### config.mk
export PLATFORM = ihp-sg13g2
export DESIGN_NAME = fact_table_writer_flat
export DESIGN_NICKNAME = d
export VERILOG_FILES = /design/src/rtl/fact_pkg.sv /design/src/rtl/fact_table_writer_if.sv /design/src/rtl/fact_shift_add_mul.sv /design/src/rtl/fact_table_writer.sv /design/src/flat_wrapper.sv
export SDC_FILE = /design/constraint.sdc
export NUM_CORES = 1
export LEC_CHECK = 0
export BUFFER_PORTS_ARGS = -buffer_cell sg13g2_buf_2
export CORE_UTILIZATION = 50
export CTS_BUF_LIST = sg13g2_buf_16
export CTS_CLUSTER_SIZE = 7
export DETAILED_ROUTE_END_ITERATION = 8
export GPL_TIMING_DRIVEN = 0
export PLACE_DENSITY = 0.68
export SLEW_MARGIN = 20
export SYNTH_ARGS = -nofsm -noshare
export SYNTH_HDL_FRONTEND = slang
export SYNTH_SLANG_ARGS = --single-unit
### constraint.sdc
create_clock -name clk -period 5.4 [get_ports clk]
set_input_delay 0.54 -clock clk [delete_from_list [all_inputs] [get_ports clk]]
set_output_delay 0.54 -clock clk [all_outputs]
set_load 0.05 [all_outputs]
### src/rtl/fact_pkg.sv
// Shared types and constants for the factorial table writer.
package fact_pkg;

    typedef enum logic [2:0] {
        StIdle,
        StWrite,
        StMul,
        StStatus,
        StDone
    } fact_state_e;

    localparam int unsigned MUL_STEPS       = 8;
    localparam int unsigned FACT_MAX_NO_OVF = 20;
    localparam logic [63:0] FACT20          = 64'h21C3677C82B40000;

    // Layout of the optional trailing status word.
    function automatic logic [63:0] status_word(input logic       ovf,
                                                input logic [7:0] last_k,
                                                input logic [7:0] n);
        return {ovf, 47'b0, last_k, n};
    endfunction

endpackage

### src/rtl/fact_table_writer_if.sv
// Operation handshake plus RAM write port of the factorial table writer.
interface fact_table_writer_if #(
    parameter int unsigned ADDR_W = 8,
    parameter int unsigned DATA_W = 64,
    parameter int unsigned K_W    = 8
);
    logic              op_start;
    logic [K_W-1:0]    op_n;
    logic [ADDR_W-1:0] op_base;
    logic              op_busy;
    logic              op_done;
    logic              op_overflow;
    logic              m_cen;
    logic              m_wen;
    logic [ADDR_W-1:0] m_addr;
    logic [DATA_W-1:0] m_din;

    modport master (
        output op_start, op_n, op_base,
        input  op_busy, op_done, op_overflow, m_cen, m_wen, m_addr, m_din
    );

    modport slave (
        input  op_start, op_n, op_base,
        output op_busy, op_done, op_overflow, m_cen, m_wen, m_addr, m_din
    );
endinterface

### src/rtl/fact_shift_add_mul.sv
// Multi-cycle A_W x B_W shift-add multiplier, one multiplier bit per cycle, LSB first.
module fact_shift_add_mul
    import fact_pkg::*;
#(
    parameter int unsigned A_W = 64,
    parameter int unsigned B_W = MUL_STEPS
) (
    input  logic               clk,
    input  logic               rst,
    input  logic               start,
    input  logic [A_W-1:0]     a,
    input  logic [B_W-1:0]     b,
    output logic               busy,
    output logic               done,
    output logic [A_W+B_W-1:0] p
);
    localparam int unsigned S_W = $clog2(B_W);

    logic [A_W-1:0]     a_q;
    logic [B_W-1:0]     b_q;
    logic [A_W+B_W-1:0] prod_q, prod_d;
    logic [S_W-1:0]     step_q;
    logic               busy_q;

    always_comb begin
        prod_d = prod_q;
        if (b_q[step_q]) begin
            prod_d = prod_q + ({{B_W{1'b0}}, a_q} << step_q);
        end
    end

    always_ff @(posedge clk) begin
        if (rst) begin
            a_q    <= '0;
            b_q    <= '0;
            prod_q <= '0;
            step_q <= '0;
            busy_q <= 1'b0;
        end else if (start) begin
            a_q    <= a;
            b_q    <= b;
            prod_q <= '0;
            step_q <= '0;
            busy_q <= 1'b1;
        end else if (busy_q) begin
            prod_q <= prod_d;
            step_q <= step_q + S_W'(1);
            if (step_q == S_W'(B_W - 1)) begin
                busy_q <= 1'b0;
            end
        end
    end

    // The final product is presented during the last step so the caller can act on that edge.
    assign busy = busy_q;
    assign done = busy_q && (step_q == S_W'(B_W - 1));
    assign p    = prod_d;

endmodule

### src/rtl/fact_table_writer.sv
// Computes k! for k = 0..n and writes each result to RAM at base+k.
// Define FACT_STATUS_WORD_EN to append a status word after the last result.
module fact_table_writer
    import fact_pkg::*;
#(
    parameter int unsigned ADDR_W = 8,
    parameter int unsigned DATA_W = 64,
    parameter int unsigned K_W    = 8
) (
    input logic                clk,
    input logic                rst,
    fact_table_writer_if.slave bus
);
    localparam int unsigned P_W = DATA_W + K_W;

    fact_state_e       state_q, state_d;
    logic [K_W-1:0]    n_q, n_d, k_q, k_d;
    logic [ADDR_W-1:0] base_q, base_d, addr_q, addr_d;
    logic [DATA_W-1:0] acc_q, acc_d, din_q, din_d;
    logic              ovf_q, ovf_d;
`ifdef FACT_STATUS_WORD_EN
    logic [K_W-1:0]    last_k_q, last_k_d;
`endif

    logic           mul_start, mul_busy, mul_done;
    logic [K_W-1:0] mul_b;
    logic [P_W-1:0] mul_p;

    assign mul_b = k_q + K_W'(1);

    fact_shift_add_mul #(
        .A_W(DATA_W),
        .B_W(K_W)
    ) u_mul (
        .clk  (clk),
        .rst  (rst),
        .start(mul_start),
        .a    (acc_q),
        .b    (mul_b),
        .busy (mul_busy),
        .done (mul_done),
        .p    (mul_p)
    );

    always_comb begin
        state_d   = state_q;
        n_d       = n_q;
        k_d       = k_q;
        base_d    = base_q;
        acc_d     = acc_q;
        ovf_d     = ovf_q;
        addr_d    = addr_q;
        din_d     = din_q;
        mul_start = 1'b0;
`ifdef FACT_STATUS_WORD_EN
        last_k_d  = last_k_q;
`endif
        unique case (state_q)
            StIdle: begin
                if (bus.op_start) begin
                    n_d     = bus.op_n;
                    base_d  = bus.op_base;
                    k_d     = '0;
                    acc_d   = DATA_W'(1);
                    ovf_d   = 1'b0;
                    addr_d  = bus.op_base;
                    din_d   = DATA_W'(1);
                    state_d = StWrite;
                end
            end
            StWrite: begin
`ifdef FACT_STATUS_WORD_EN
                last_k_d = k_q;
`endif
                if (k_q == n_q) begin
`ifdef FACT_STATUS_WORD_EN
                    addr_d  = base_q + ADDR_W'(k_q) + ADDR_W'(1);
                    din_d   = DATA_W'(status_word(ovf_q, 8'(k_q), 8'(n_q)));
                    state_d = StStatus;
`else
                    state_d = StDone;
`endif
                end else begin
                    k_d       = k_q + K_W'(1);
                    mul_start = 1'b1;
                    state_d   = StMul;
                end
            end
            StMul: begin
                if (mul_done) begin
                    if (|mul_p[P_W-1:DATA_W]) begin
                        ovf_d = 1'b1;
`ifdef FACT_STATUS_WORD_EN
                        // k_q is already last_k+1 here.
                        addr_d  = base_q + ADDR_W'(k_q);
                        din_d   = DATA_W'(status_word(1'b1, 8'(last_k_q), 8'(n_q)));
                        state_d = StStatus;
`else
                        state_d = StDone;
`endif
                    end else begin
                        acc_d   = mul_p[DATA_W-1:0];
                        addr_d  = base_q + ADDR_W'(k_q);
                        din_d   = mul_p[DATA_W-1:0];
                        state_d = StWrite;
                    end
                end else if (!mul_busy) begin
                    // Multiplier lost its operation; abandon the run rather than hang.
                    state_d = StIdle;
                end
            end
            StStatus: state_d = StDone;
            StDone:   state_d = StIdle;
            default:  state_d = StIdle;
        endcase
    end

    always_ff @(posedge clk) begin
        if (rst) begin
            state_q  <= StIdle;
            n_q      <= '0;
            k_q      <= '0;
            base_q   <= '0;
            acc_q    <= '0;
            ovf_q    <= 1'b0;
            addr_q   <= '0;
            din_q    <= '0;
`ifdef FACT_STATUS_WORD_EN
            last_k_q <= '0;
`endif
        end else begin
            state_q  <= state_d;
            n_q      <= n_d;
            k_q      <= k_d;
            base_q   <= base_d;
            acc_q    <= acc_d;
            ovf_q    <= ovf_d;
            addr_q   <= addr_d;
            din_q    <= din_d;
`ifdef FACT_STATUS_WORD_EN
            last_k_q <= last_k_d;
`endif
        end
    end

    assign bus.op_busy     = (state_q != StIdle);
    assign bus.op_done     = (state_q == StDone);
    assign bus.op_overflow = ovf_q;
    assign bus.m_cen       = (state_q == StWrite) || (state_q == StStatus);
    assign bus.m_wen       = bus.m_cen;
    assign bus.m_addr      = addr_q;
    assign bus.m_din       = din_q;

endmodule

### src/flat_wrapper.sv
// flat-port wrapper written by rule: the top's interface ports become plain ports
module fact_table_writer_flat import fact_pkg::*;
#(
    parameter int unsigned ADDR_W = 8,
    parameter int unsigned DATA_W = 64,
    parameter int unsigned K_W    = 8
)
  (clk, rst, bus_op_start, bus_op_n, bus_op_base, bus_op_busy, bus_op_done, bus_op_overflow, bus_m_cen, bus_m_wen, bus_m_addr, bus_m_din);
  fact_table_writer_if #(.ADDR_W(ADDR_W), .DATA_W(DATA_W), .K_W(K_W)) bus_i ();
  input logic clk;
  input logic rst;
  input wire logic [$bits(bus_i.op_start)-1:0] bus_op_start;
  input wire logic [$bits(bus_i.op_n)-1:0] bus_op_n;
  input wire logic [$bits(bus_i.op_base)-1:0] bus_op_base;
  output wire logic [$bits(bus_i.op_busy)-1:0] bus_op_busy;
  output wire logic [$bits(bus_i.op_done)-1:0] bus_op_done;
  output wire logic [$bits(bus_i.op_overflow)-1:0] bus_op_overflow;
  output wire logic [$bits(bus_i.m_cen)-1:0] bus_m_cen;
  output wire logic [$bits(bus_i.m_wen)-1:0] bus_m_wen;
  output wire logic [$bits(bus_i.m_addr)-1:0] bus_m_addr;
  output wire logic [$bits(bus_i.m_din)-1:0] bus_m_din;
  assign bus_i.op_start = bus_op_start;
  assign bus_i.op_n = bus_op_n;
  assign bus_i.op_base = bus_op_base;
  assign bus_op_busy = bus_i.op_busy;
  assign bus_op_done = bus_i.op_done;
  assign bus_op_overflow = bus_i.op_overflow;
  assign bus_m_cen = bus_i.m_cen;
  assign bus_m_wen = bus_i.m_wen;
  assign bus_m_addr = bus_i.m_addr;
  assign bus_m_din = bus_i.m_din;
  fact_table_writer #(.ADDR_W(ADDR_W), .DATA_W(DATA_W), .K_W(K_W)) u_core (.clk(clk), .rst(rst), .bus(bus_i));
endmodule
==> impl_metrics.json, run 1 <==
{
  "first_pass_iters": 5,
  "ys_ff_latch": 248,
  "yosysMostFrequentCell": "nand2_1",
  "tap_cells": 0,
  "cts_sinks": 248,
  "clkTransAtPathRegs_ps": 30,
  "status": "finished, final reports clean",
  "cp.required_ps": 5530,
  "dp_hpwl_um": 83000,
  "metal3_usage": 0.229,
  "fillers": 4017,
  "dieWidth_um": 305,
  "synthTopCellsByArea": "dfrbpq_1 (33%), nand2_1 (6.8%), mux4_1 (6.7%), xnor2_1 (5.8%), a21oi_1 (5.3%)",
  "rrSetupSlack_ps": 200,
  "diodes": 0,
  "wl_metal3_um": 45900,
  "worstSetupPathType": "flip-flop to flip-flop",
  "power_leakage_nw": 2080,
  "slew-limit-headroom": 0.795,
  "via_per_inst": 6.41,
  "hold_viol": 0,
  "cp_data_arrival_time_ps": 5340,
  "cap_violations": 0,
  "synth.largest_area_cell": "dfrbpq_1",
  "ys_top_cells_by_count": "nand2_1 (343), nor2_1 (264), dfrbpq_1 (248)",
  "busiest_layer": "Metal2",
  "netlist_instances": 2548,
  "io_buffers": 94,
  "die_y_um": 305,
  "nets": 3082,
  "hp-class": "flip-flop to flip-flop",
  "antenna_found_initial": 1,
  "critPathBufInv": 18,
  "synth_warnings": 1,
  "htree_levels": 3,
  "finClkSkew_ps": 8.61,
  "use_metal2": 0.330,
  "drive_gt1_frac": 0.0936,
  "grt-ovfl-total": 0,
  "synth_area_per_cell_um2": 14.4,
  "worst_path_most_repeated_cell": "buf_2",
  "worstMarginPinSlew_ps": 514,
  "grt_usage": 0.140,
  "synth_top_cell_area_share": 0.332,
  "num_vias": 19700,
  "drtIter0Drc": 1403,
  "critPathLaunchType": "flip-flop",
  "wl_per_cell_um": 33.2,
  "fin_crit_ps": 5200,
  "worst_setup_path_end_kind": "flip-flop",
  "period_share": 0.964,
  "postRouteWirelength_um": 102000,
  "grt_pass1_wl_um": 147000,
  "use_metal4": 0.0107,
  "instances_no_fill": 3066,
  "post_cts_resized": 9,
  "holdBufCountCts": 0,
  "cts_tree": "built",
  "crit_family": "buffers and inverters",
  "setup_viol": 0,
  "clk_path_buf_depth": 3,
  "areaGrowthSynthToFinish_pct": 16.0,
  "drtAntennaViolNets": 0,
  "fmax_mhz": 192,
  "wl_metal2_um": 47400,
  "setup_tns_ps": 0,
  "crit_fanout": 8,
  "dp_cells": 3016,
  "ctsRootBufferMaster": "buf_16",
  "drc": 0,
  "wl_metal4_um": 8340,
  "fp.dieArea_mm2": 0.0933,
  "syn-cell-area_mm2": 0.0366,
  "cpPeakStageDelay_ps": 230,
  "numCtsBuffers": 45,
  "slew_viol_final": 0,
  "crit_slowest_cell": "buf_2",
  "drv_fanout": 0,
  "seq_area_frac_synth": 0.332,
  "place_ws_ps": -1080,
  "yosys.cell_types.count": 40,
  "rsz0062_at_grt": "no",
  "insertion_delay_ps": 270,
  "start_util": 0.505,
  "ir_worst_vdd_mv": 8.76,
  "first_global_vias": 19000,
  "grt_max_degree": 9,
  "core_area_mm2": 0.0724,
  "synth_ff_type": "dfrbpq_1",
  "power.total_mw": 5.03,
  "p_per_area_mw_per_mm2": 119,
  "rows": 71,
  "gp_congestion": 0.521,
  "worst_slack_ps": 196,
  "io_pins": 96,
  "post-cts-setup-buffers": 0
}
-- logic make-up after synthesis --
group           share of synthesized area
compound gates                      0.136
xor+xnor                           0.0809
buf+inv                            0.0974
flops                               0.332
mux                                 0.106
other cells                      0.000198
simple gates                        0.247
-- final cells by class --
cell class              instances  area [um^2]  share of cell area
plain buffers                 308         3230              0.0760
clock buffers                  49         2220              0.0524
clock inverters                 1         10.9            0.000257
inverters                      61          336             0.00791
multi-input cells            1930        20900               0.492
flip-flops and latches        248        12100               0.286
tie cells                     248         1800              0.0424
repair buffers                221         1800              0.0425
-- report_power, final --
| group | total [mW] | internal [mW] | switching [mW] |
|---|---|---|---|
| registers | 2.56 | 2.55 | 0.0107 |
| logic | 0.517 | 0.193 | 0.324 |
| clock network | 1.96 | 1.32 | 0.636 |
-- through the flow --
stage | area [um^2] | hold slack (ps) | util
global placement | 39200 | 286 | 0.542
CTS | 42400 | 301 | 0.586
finish | 42400 | 299 | 0.586
global route | 42400 | 314 | 0.586
detailed placement | 40100 | 293 | 0.555
floorplan | 38400 | 277 | -
-- sequential cells by signal (all words and copies together), names as in the netlist --
signal	cells
u_core.u_mul.b_q	8
u_core.bus.op_overflow	1
u_core.state_q	3
u_core.u_mul.busy	1
u_core.acc_q	64
u_core.bus.m_addr	8
u_core.u_mul.step_q	3
u_core.u_mul.a_q	64
u_core.base_q	8
u_core.k_q	8
u_core.u_mul.prod_q	72
u_core.n_q	8
-- placed cells by master (no fill, tap or decap), types with 62 or more instances in the layout --
cell and instances:
a21oi_1 215, and2_1 77, buf_1 328, buf_16 62, buf_2 143, dfrbpq_1 248, mux2_1 68, mux4_1 64
nand2_1 343, nand3_1 140, nor2_1 264, o21ai_1 199, tiehi 248, xnor2_1 147
-- worst register-to-register path, delay by kind of cell (launching register included) --
family	cells	stage delay [ps]
buffers and inverters	18	2660
and+or+nand+nor	9	1400
AOI/OAI and AO/OA	3	420
muxes	1	200
DFF	1	180
xor gates and xnor gates	1	200
-- layer usage --
layer   vias up  share of wire
Metal2     9133           0.47
Metal5        -         0.0011
Metal4        8          0.082
Metal1     9647              -
Metal3      871           0.45
-- path summary, 6_finish.rpt --
check | start | end | depth (start not counted)
worst min register to register | u_core.acc_q[22] | u_core.acc_q[22] | 2
worst max-delay path | u_core.u_mul.step_q[0] | u_core.acc_q[54] | 32
worst max register to register | u_core.u_mul.step_q[0] | u_core.acc_q[54] | 32
worst min-delay path | u_core.acc_q[22] | u_core.acc_q[22] | 2
No activity file was read; power rests on OpenSTA's default activity.
==> run 2: changes to the inputs <==
--- a/config.mk
+++ b/config.mk
@@ -11,7 +11,8 @@
 export CTS_CLUSTER_SIZE = 7
 export DETAILED_ROUTE_END_ITERATION = 8
 export GPL_TIMING_DRIVEN = 0
-export PLACE_DENSITY = 0.68
+export PLACE_DENSITY = 0.72
+export SKIP_CTS_REPAIR_TIMING = 1
 export SLEW_MARGIN = 20
 export SYNTH_ARGS = -nofsm -noshare
 export SYNTH_HDL_FRONTEND = slang
==> impl_metrics.json, run 2 (synthesized netlist as in run 1, its figures left out) <==
{
  "slew-limit-headroom": 0.764,
  "worstSetupPathType": "flip-flop to flip-flop",
  "layout_common_cells": "nand2_1 (343), buf_1 (329), nor2_1 (264)",
  "areaGrowthSynthToFinish_pct": 15.9,
  "status": "finished, final reports clean",
  "postRouteWirelength_um": 103000,
  "via_per_inst": 6.57,
  "setup_tns_ps": 0,
  "drc": 0,
  "drv_fanout": 0,
  "core_area_mm2": 0.0724,
  "clk_path_buf_depth": 3,
  "first_pass_iters": 5,
  "tap_cells": 0,
  "ir_worst_vdd_mv": 5.02,
  "rsz0062_at_grt": "no",
  "cts_tree": "built",
  "cp_data_arrival_time_ps": 5360,
  "fillers": 3984,
  "fmax_mhz": 191,
  "num_vias": 20100,
  "numCtsBuffers": 45,
  "largest_reg_flops": 72,
  "whs_ps": 301,
  "power.total_mw": 5.04,
  "drtIter0Drc": 1717,
  "crit_slowest_cell": "buf_2",
  "start_util": 0.505,
  "diodes": 0,
  "worst_setup_path_end_kind": "flip-flop",
  "cap_violations": 0,
  "regMostFlops": "u_core.u_mul.prod_q",
  "critPathLaunchType": "flip-flop",
  "reg_top3": "u_core.u_mul.prod_q x72, u_core.acc_q x64, u_core.u_mul.a_q x64",
  "io_pins": 96,
  "cts_sinks": 248,
  "fp.dieArea_mm2": 0.0933,
  "setup_viol": 0,
  "drtAntennaViolNets": 0,
  "hold_viol": 0,
  "p_per_area_mw_per_mm2": 119,
  "dieWidth_um": 305,
  "fin_crit_ps": 5230,
  "clkTransAtPathRegs_ps": 20,
  "wl_per_cell_um": 33.5,
  "cpPeakStageDelay_ps": 270,
  "io_buffers": 94,
  "multi_input_area_mm2": 0.0209,
  "worst_path_most_repeated_cell": "buf_2",
  "insertion_delay_ps": 280,
  "grt_max_degree": 9,
  "hp-class": "flip-flop to flip-flop",
  "dp_hpwl_um": 83500,
  "slew_viol_final": 0,
  "worstMarginPinSlew_ps": 591,
  "grt_usage": 0.141,
  "crit_fanout": 8,
  "nets": 3082,
  "gp_congestion": 0.538,
  "grt-ovfl-total": 0,
  "antenna_found_initial": 1,
  "power_leakage_nw": 2090,
  "drive_gt1_frac": 0.0933,
  "rows": 71,
  "die_y_um": 305,
  "final_common_cell": "nand2_1",
  "critPathBufInv": 17,
  "htree_levels": 3,
  "finClkSkew_ps": 12.5,
  "crit_family": "buffers and inverters",
  "period_share": 0.969,
  "first_global_vias": 19200,
  "ctsRootBufferMaster": "buf_16",
  "regArea_mm2": 0.0121,
  "grt_pass1_wl_um": 148000,
  "cp.required_ps": 5530
}
==> run 2: cell count changes in the layout (fill, tap and decap cells not counted) <==
cell and change:
buf_4 -1, buf_1 +1
==> run 2: through the flow <==
| step | util | cells | instance area [um^2] | setup slack (ps) |
|---|---|---|---|---|
| after floorplan | - | 2795 | 38400 | 2280 |
| after global placement | 0.542 | 2889 | 39200 | 1580 |
| after detailed placement | 0.555 | 3016 | 40100 | -768 |
| after CTS | 0.585 | 3066 | 42400 | -802 |
| after global routing | 0.586 | 3066 | 42400 | 10.2 |
| final | 0.586 | 3066 | 42400 | 169 |
==> run 2: cell type report <==
type	count	area share
Multi-Input combinational cell	1930	0.492
Sequential cell	248	0.286
Buffer	308	0.0761
Clock buffer	49	0.0524
Tie cell	248	0.0424
Timing Repair Buffer	221	0.0423
Inverter	61	0.00791
Clock inverter	1	0.000257
==> run 2: worst reg2reg max path, delay by kind of cell, from the launching register on <==
kind                   cells  stage delay, ps
multiplexers               1             220
XOR/XNOR                   1             210
AO/OA/AOI/OAI              3             420
buffers and inverters     17            2680
flip-flops                 1             180
AND/OR/NAND/NOR            9            1360
==> run 2: routing by layer <==
metal / wire, um / GRT usage
Metal5: 387 / 0
Metal4: 10900 / 0.0212
Metal3: 44600 / 0.222
Metal2: 46900 / 0.333
==> run 2: worst paths after layout <==
check | from | endpoint | slack (ps) | depth (start not counted)
worst min-delay path | u_core.acc_q[20] | u_core.acc_q[20] | 300 | 2
worst max-delay path | u_core.u_mul.step_q[0] | u_core.acc_q[62] | 170 | 31
worst max register to register | u_core.u_mul.step_q[0] | u_core.acc_q[62] | 170 | 31
worst min register to register | u_core.acc_q[20] | u_core.acc_q[20] | 300 | 2
==> run 2: report_power, final <==
group          total, mW  internal (mW)  switching [mW]
registers           2.56           2.55          0.0114
logic              0.524          0.193           0.330
clock network       1.96           1.32           0.637
==> run 3: changes to the inputs <==
--- a/config.mk
+++ b/config.mk
@@ -6,12 +6,12 @@
 export NUM_CORES = 1
 export LEC_CHECK = 0
 export BUFFER_PORTS_ARGS = -buffer_cell sg13g2_buf_2
-export CORE_UTILIZATION = 50
+export CORE_UTILIZATION = 44
 export CTS_BUF_LIST = sg13g2_buf_16
 export CTS_CLUSTER_SIZE = 7
 export DETAILED_ROUTE_END_ITERATION = 8
 export GPL_TIMING_DRIVEN = 0
-export PLACE_DENSITY = 0.72
+export PLACE_DENSITY = 0.65
 export SKIP_CTS_REPAIR_TIMING = 1
 export SLEW_MARGIN = 20
 export SYNTH_ARGS = -nofsm -noshare
==> impl_metrics.json, run 3 (synthesized netlist as in run 1, its figures left out) <==
{
  "status": "finished, final reports clean",
  "dieWidth_um": 323,
  "drtIter0Drc": 1477,
  "fp.dieArea_mm2": 0.105,
  "rr_startpoint": "u_core.u_mul.step_q[0]",
  "largest_reg_flops": 72,
  "rrSetupSlack_ps": 200,
  "r2r-end": "u_core.acc_q[62]",
  "wl_per_cell_um": 34.1,
  "netSwitchingPower_mw": 0.987,
  "worst_setup_path_end_kind": "flip-flop",
  "critPathLaunch": "u_core.u_mul.step_q[0]",
  "reg_top3": "u_core.u_mul.prod_q x72, u_core.acc_q x64, u_core.u_mul.a_q x64",
  "tap_cells": 0,
  "postRouteWirelength_um": 105000,
  "antenna_found_initial": 0,
  "grt_usage": 0.128,
  "power.share.sequential": 0.506,
  "crit_slowest_cell": "buf_2",
  "cp-endpoint": "u_core.acc_q[62]",
  "clk_path_buf_depth": 3,
  "cp.required_ps": 5530,
  "io_pins": 96,
  "nets": 3082,
  "htree_levels": 3,
  "first_global_vias": 19000,
  "cts_sinks": 248,
  "areaGrowthSynthToFinish_pct": 16.0,
  "cp_data_arrival_time_ps": 5320,
  "ir_worst_vdd_mv": 3.68,
  "cts_tree": "built",
  "critPathBufInv": 17,
  "power_leakage_nw": 2660,
  "worst_path_most_repeated_cell": "buf_2",
  "grt_pass1_wl_um": 149000,
  "crit_cells": 31,
  "rows": 75,
  "whs_ps": 300,
  "numCtsBuffers": 45,
  "p_int_mw": 4.06,
  "pwr-share-comb": 0.104,
  "crit_fanout": 8,
  "instances_no_fill": 3066,
  "diodes": 0,
  "dp_cells": 3016,
  "sw_frac_of_total": 0.196,
  "slew-limit-headroom": 0.789,
  "power.total_mw": 5.05,
  "critPathLaunchType": "flip-flop",
  "regMostFlops": "u_core.u_mul.prod_q",
  "drc": 0,
  "insertion_delay_ps": 280,
  "clkTransAtPathRegs_ps": 20,
  "first_pass_iters": 5,
  "ctsRootBufferMaster": "buf_16",
  "die_y_um": 323,
  "gp_congestion": 0.530,
  "dp_hpwl_um": 84900,
  "finClkSkew_ps": 9.67,
  "slew_viol_final": 0,
  "grt_max_degree": 9,
  "start_util": 0.448,
  "core_area_mm2": 0.0816,
  "hold_viol": 0,
  "p_clk_frac": 0.390,
  "final_common_cell": "nand2_1",
  "p_per_area_mw_per_mm2": 119,
  "num_vias": 19900,
  "period_share": 0.962,
  "via_per_inst": 6.50,
  "grt-ovfl-total": 0,
  "setup_viol": 0,
  "fin_crit_ps": 5200,
  "worstMarginPinSlew_ps": 530,
  "crit_family": "buffers and inverters",
  "io_buffers": 94,
  "worstSetupPathType": "flip-flop to flip-flop",
  "hp-class": "flip-flop to flip-flop",
  "drtAntennaViolNets": 0,
  "drive_gt1_frac": 0.0946,
  "rsz0062_at_grt": "no",
  "worstRegToRegCells": 31,
  "drv_fanout": 0,
  "cap_violations": 0,
  "fmax_mhz": 192,
  "cpPeakStageDelay_ps": 260,
  "layout_common_cells": "nand2_1 (343), buf_1 (325), nor2_1 (264)"
}
==> run 3: cell count changes in the layout (fill, tap and decap cells not counted) <==
cell   change
buf_2      +4
buf_1      -4
==> run 3: routing by layer <==
| metal | part of all wire | vias up | GRT usage | wire (um) |
|---|---|---|---|---|
| Metal5 | 0.0021 | - | 0 | 217 |
| Metal2 | 0.47 | 9293 | 0.303 | 48700 |
| Metal4 | 0.089 | 40 | 0.0150 | 9270 |
| Metal1 | - | 9638 | - | - |
| Metal3 | 0.44 | 964 | 0.206 | 46400 |
==> run 3: per-stage QoR <==
step            util  TNS [ps]  setup slack (ps)  cell area (um^2)
2_1_floorplan      -         0              2280             38400
3_3_place_gp   0.480         0              1530             39200
3_5_place_dp   0.492    -41080              -817             40100
4_1_cts        0.519    -43480              -849             42400
5_1_grt        0.520         0              10.2             42400
6_report       0.520         0               204             42400
==> run 3: layout make-up <==
cell class              instances  area (um^2)
plain buffers                 308         3230
repair buffers                221         1800
clock inverters                 1         10.9
flip-flops and latches        248        12100
multi-input cells            1930        20900
tie cells                     248         1800
clock buffers                  49         2220
inverters                      61          336
fillers                      4773        39200
==> run 3: tightest hold or removal path: stages, from the launching register on <==
cell,delay [ps]
dfrbpq_1,180
nand3_1,40
o21ai_1,40
==> run 3: worst min path at each step <==
stage	start	cells past startpoint	end
6_report	u_core.acc_q[8]	2	u_core.acc_q[8]
5_1_grt	u_core.acc_q[28]	2	u_core.acc_q[28]
4_1_cts	u_core.u_mul.b_q[2]	2	u_core.u_mul.b_q[2]
3_5_place_dp	u_core.bus.op_overflow	2	u_core.bus.op_overflow
3_3_place_gp	u_core.u_mul.b_q[0]	2	u_core.u_mul.b_q[0]
2_1_floorplan	u_core.u_mul.b_q[0]	2	u_core.u_mul.b_q[0]
==> run 3: power by group through the flow <==
| stage | clock, mW | sequential [mW] | combinational (mW) |
|---|---|---|---|
| floorplan | 0 | 2.58 | 0.315 |
| global placement | 0 | 2.57 | 0.460 |
| detailed placement | 0 | 2.58 | 0.515 |
| CTS | 1.97 | 2.56 | 0.518 |
| global route | 2.03 | 2.56 | 0.562 |
| finish | 1.97 | 2.56 | 0.525 |
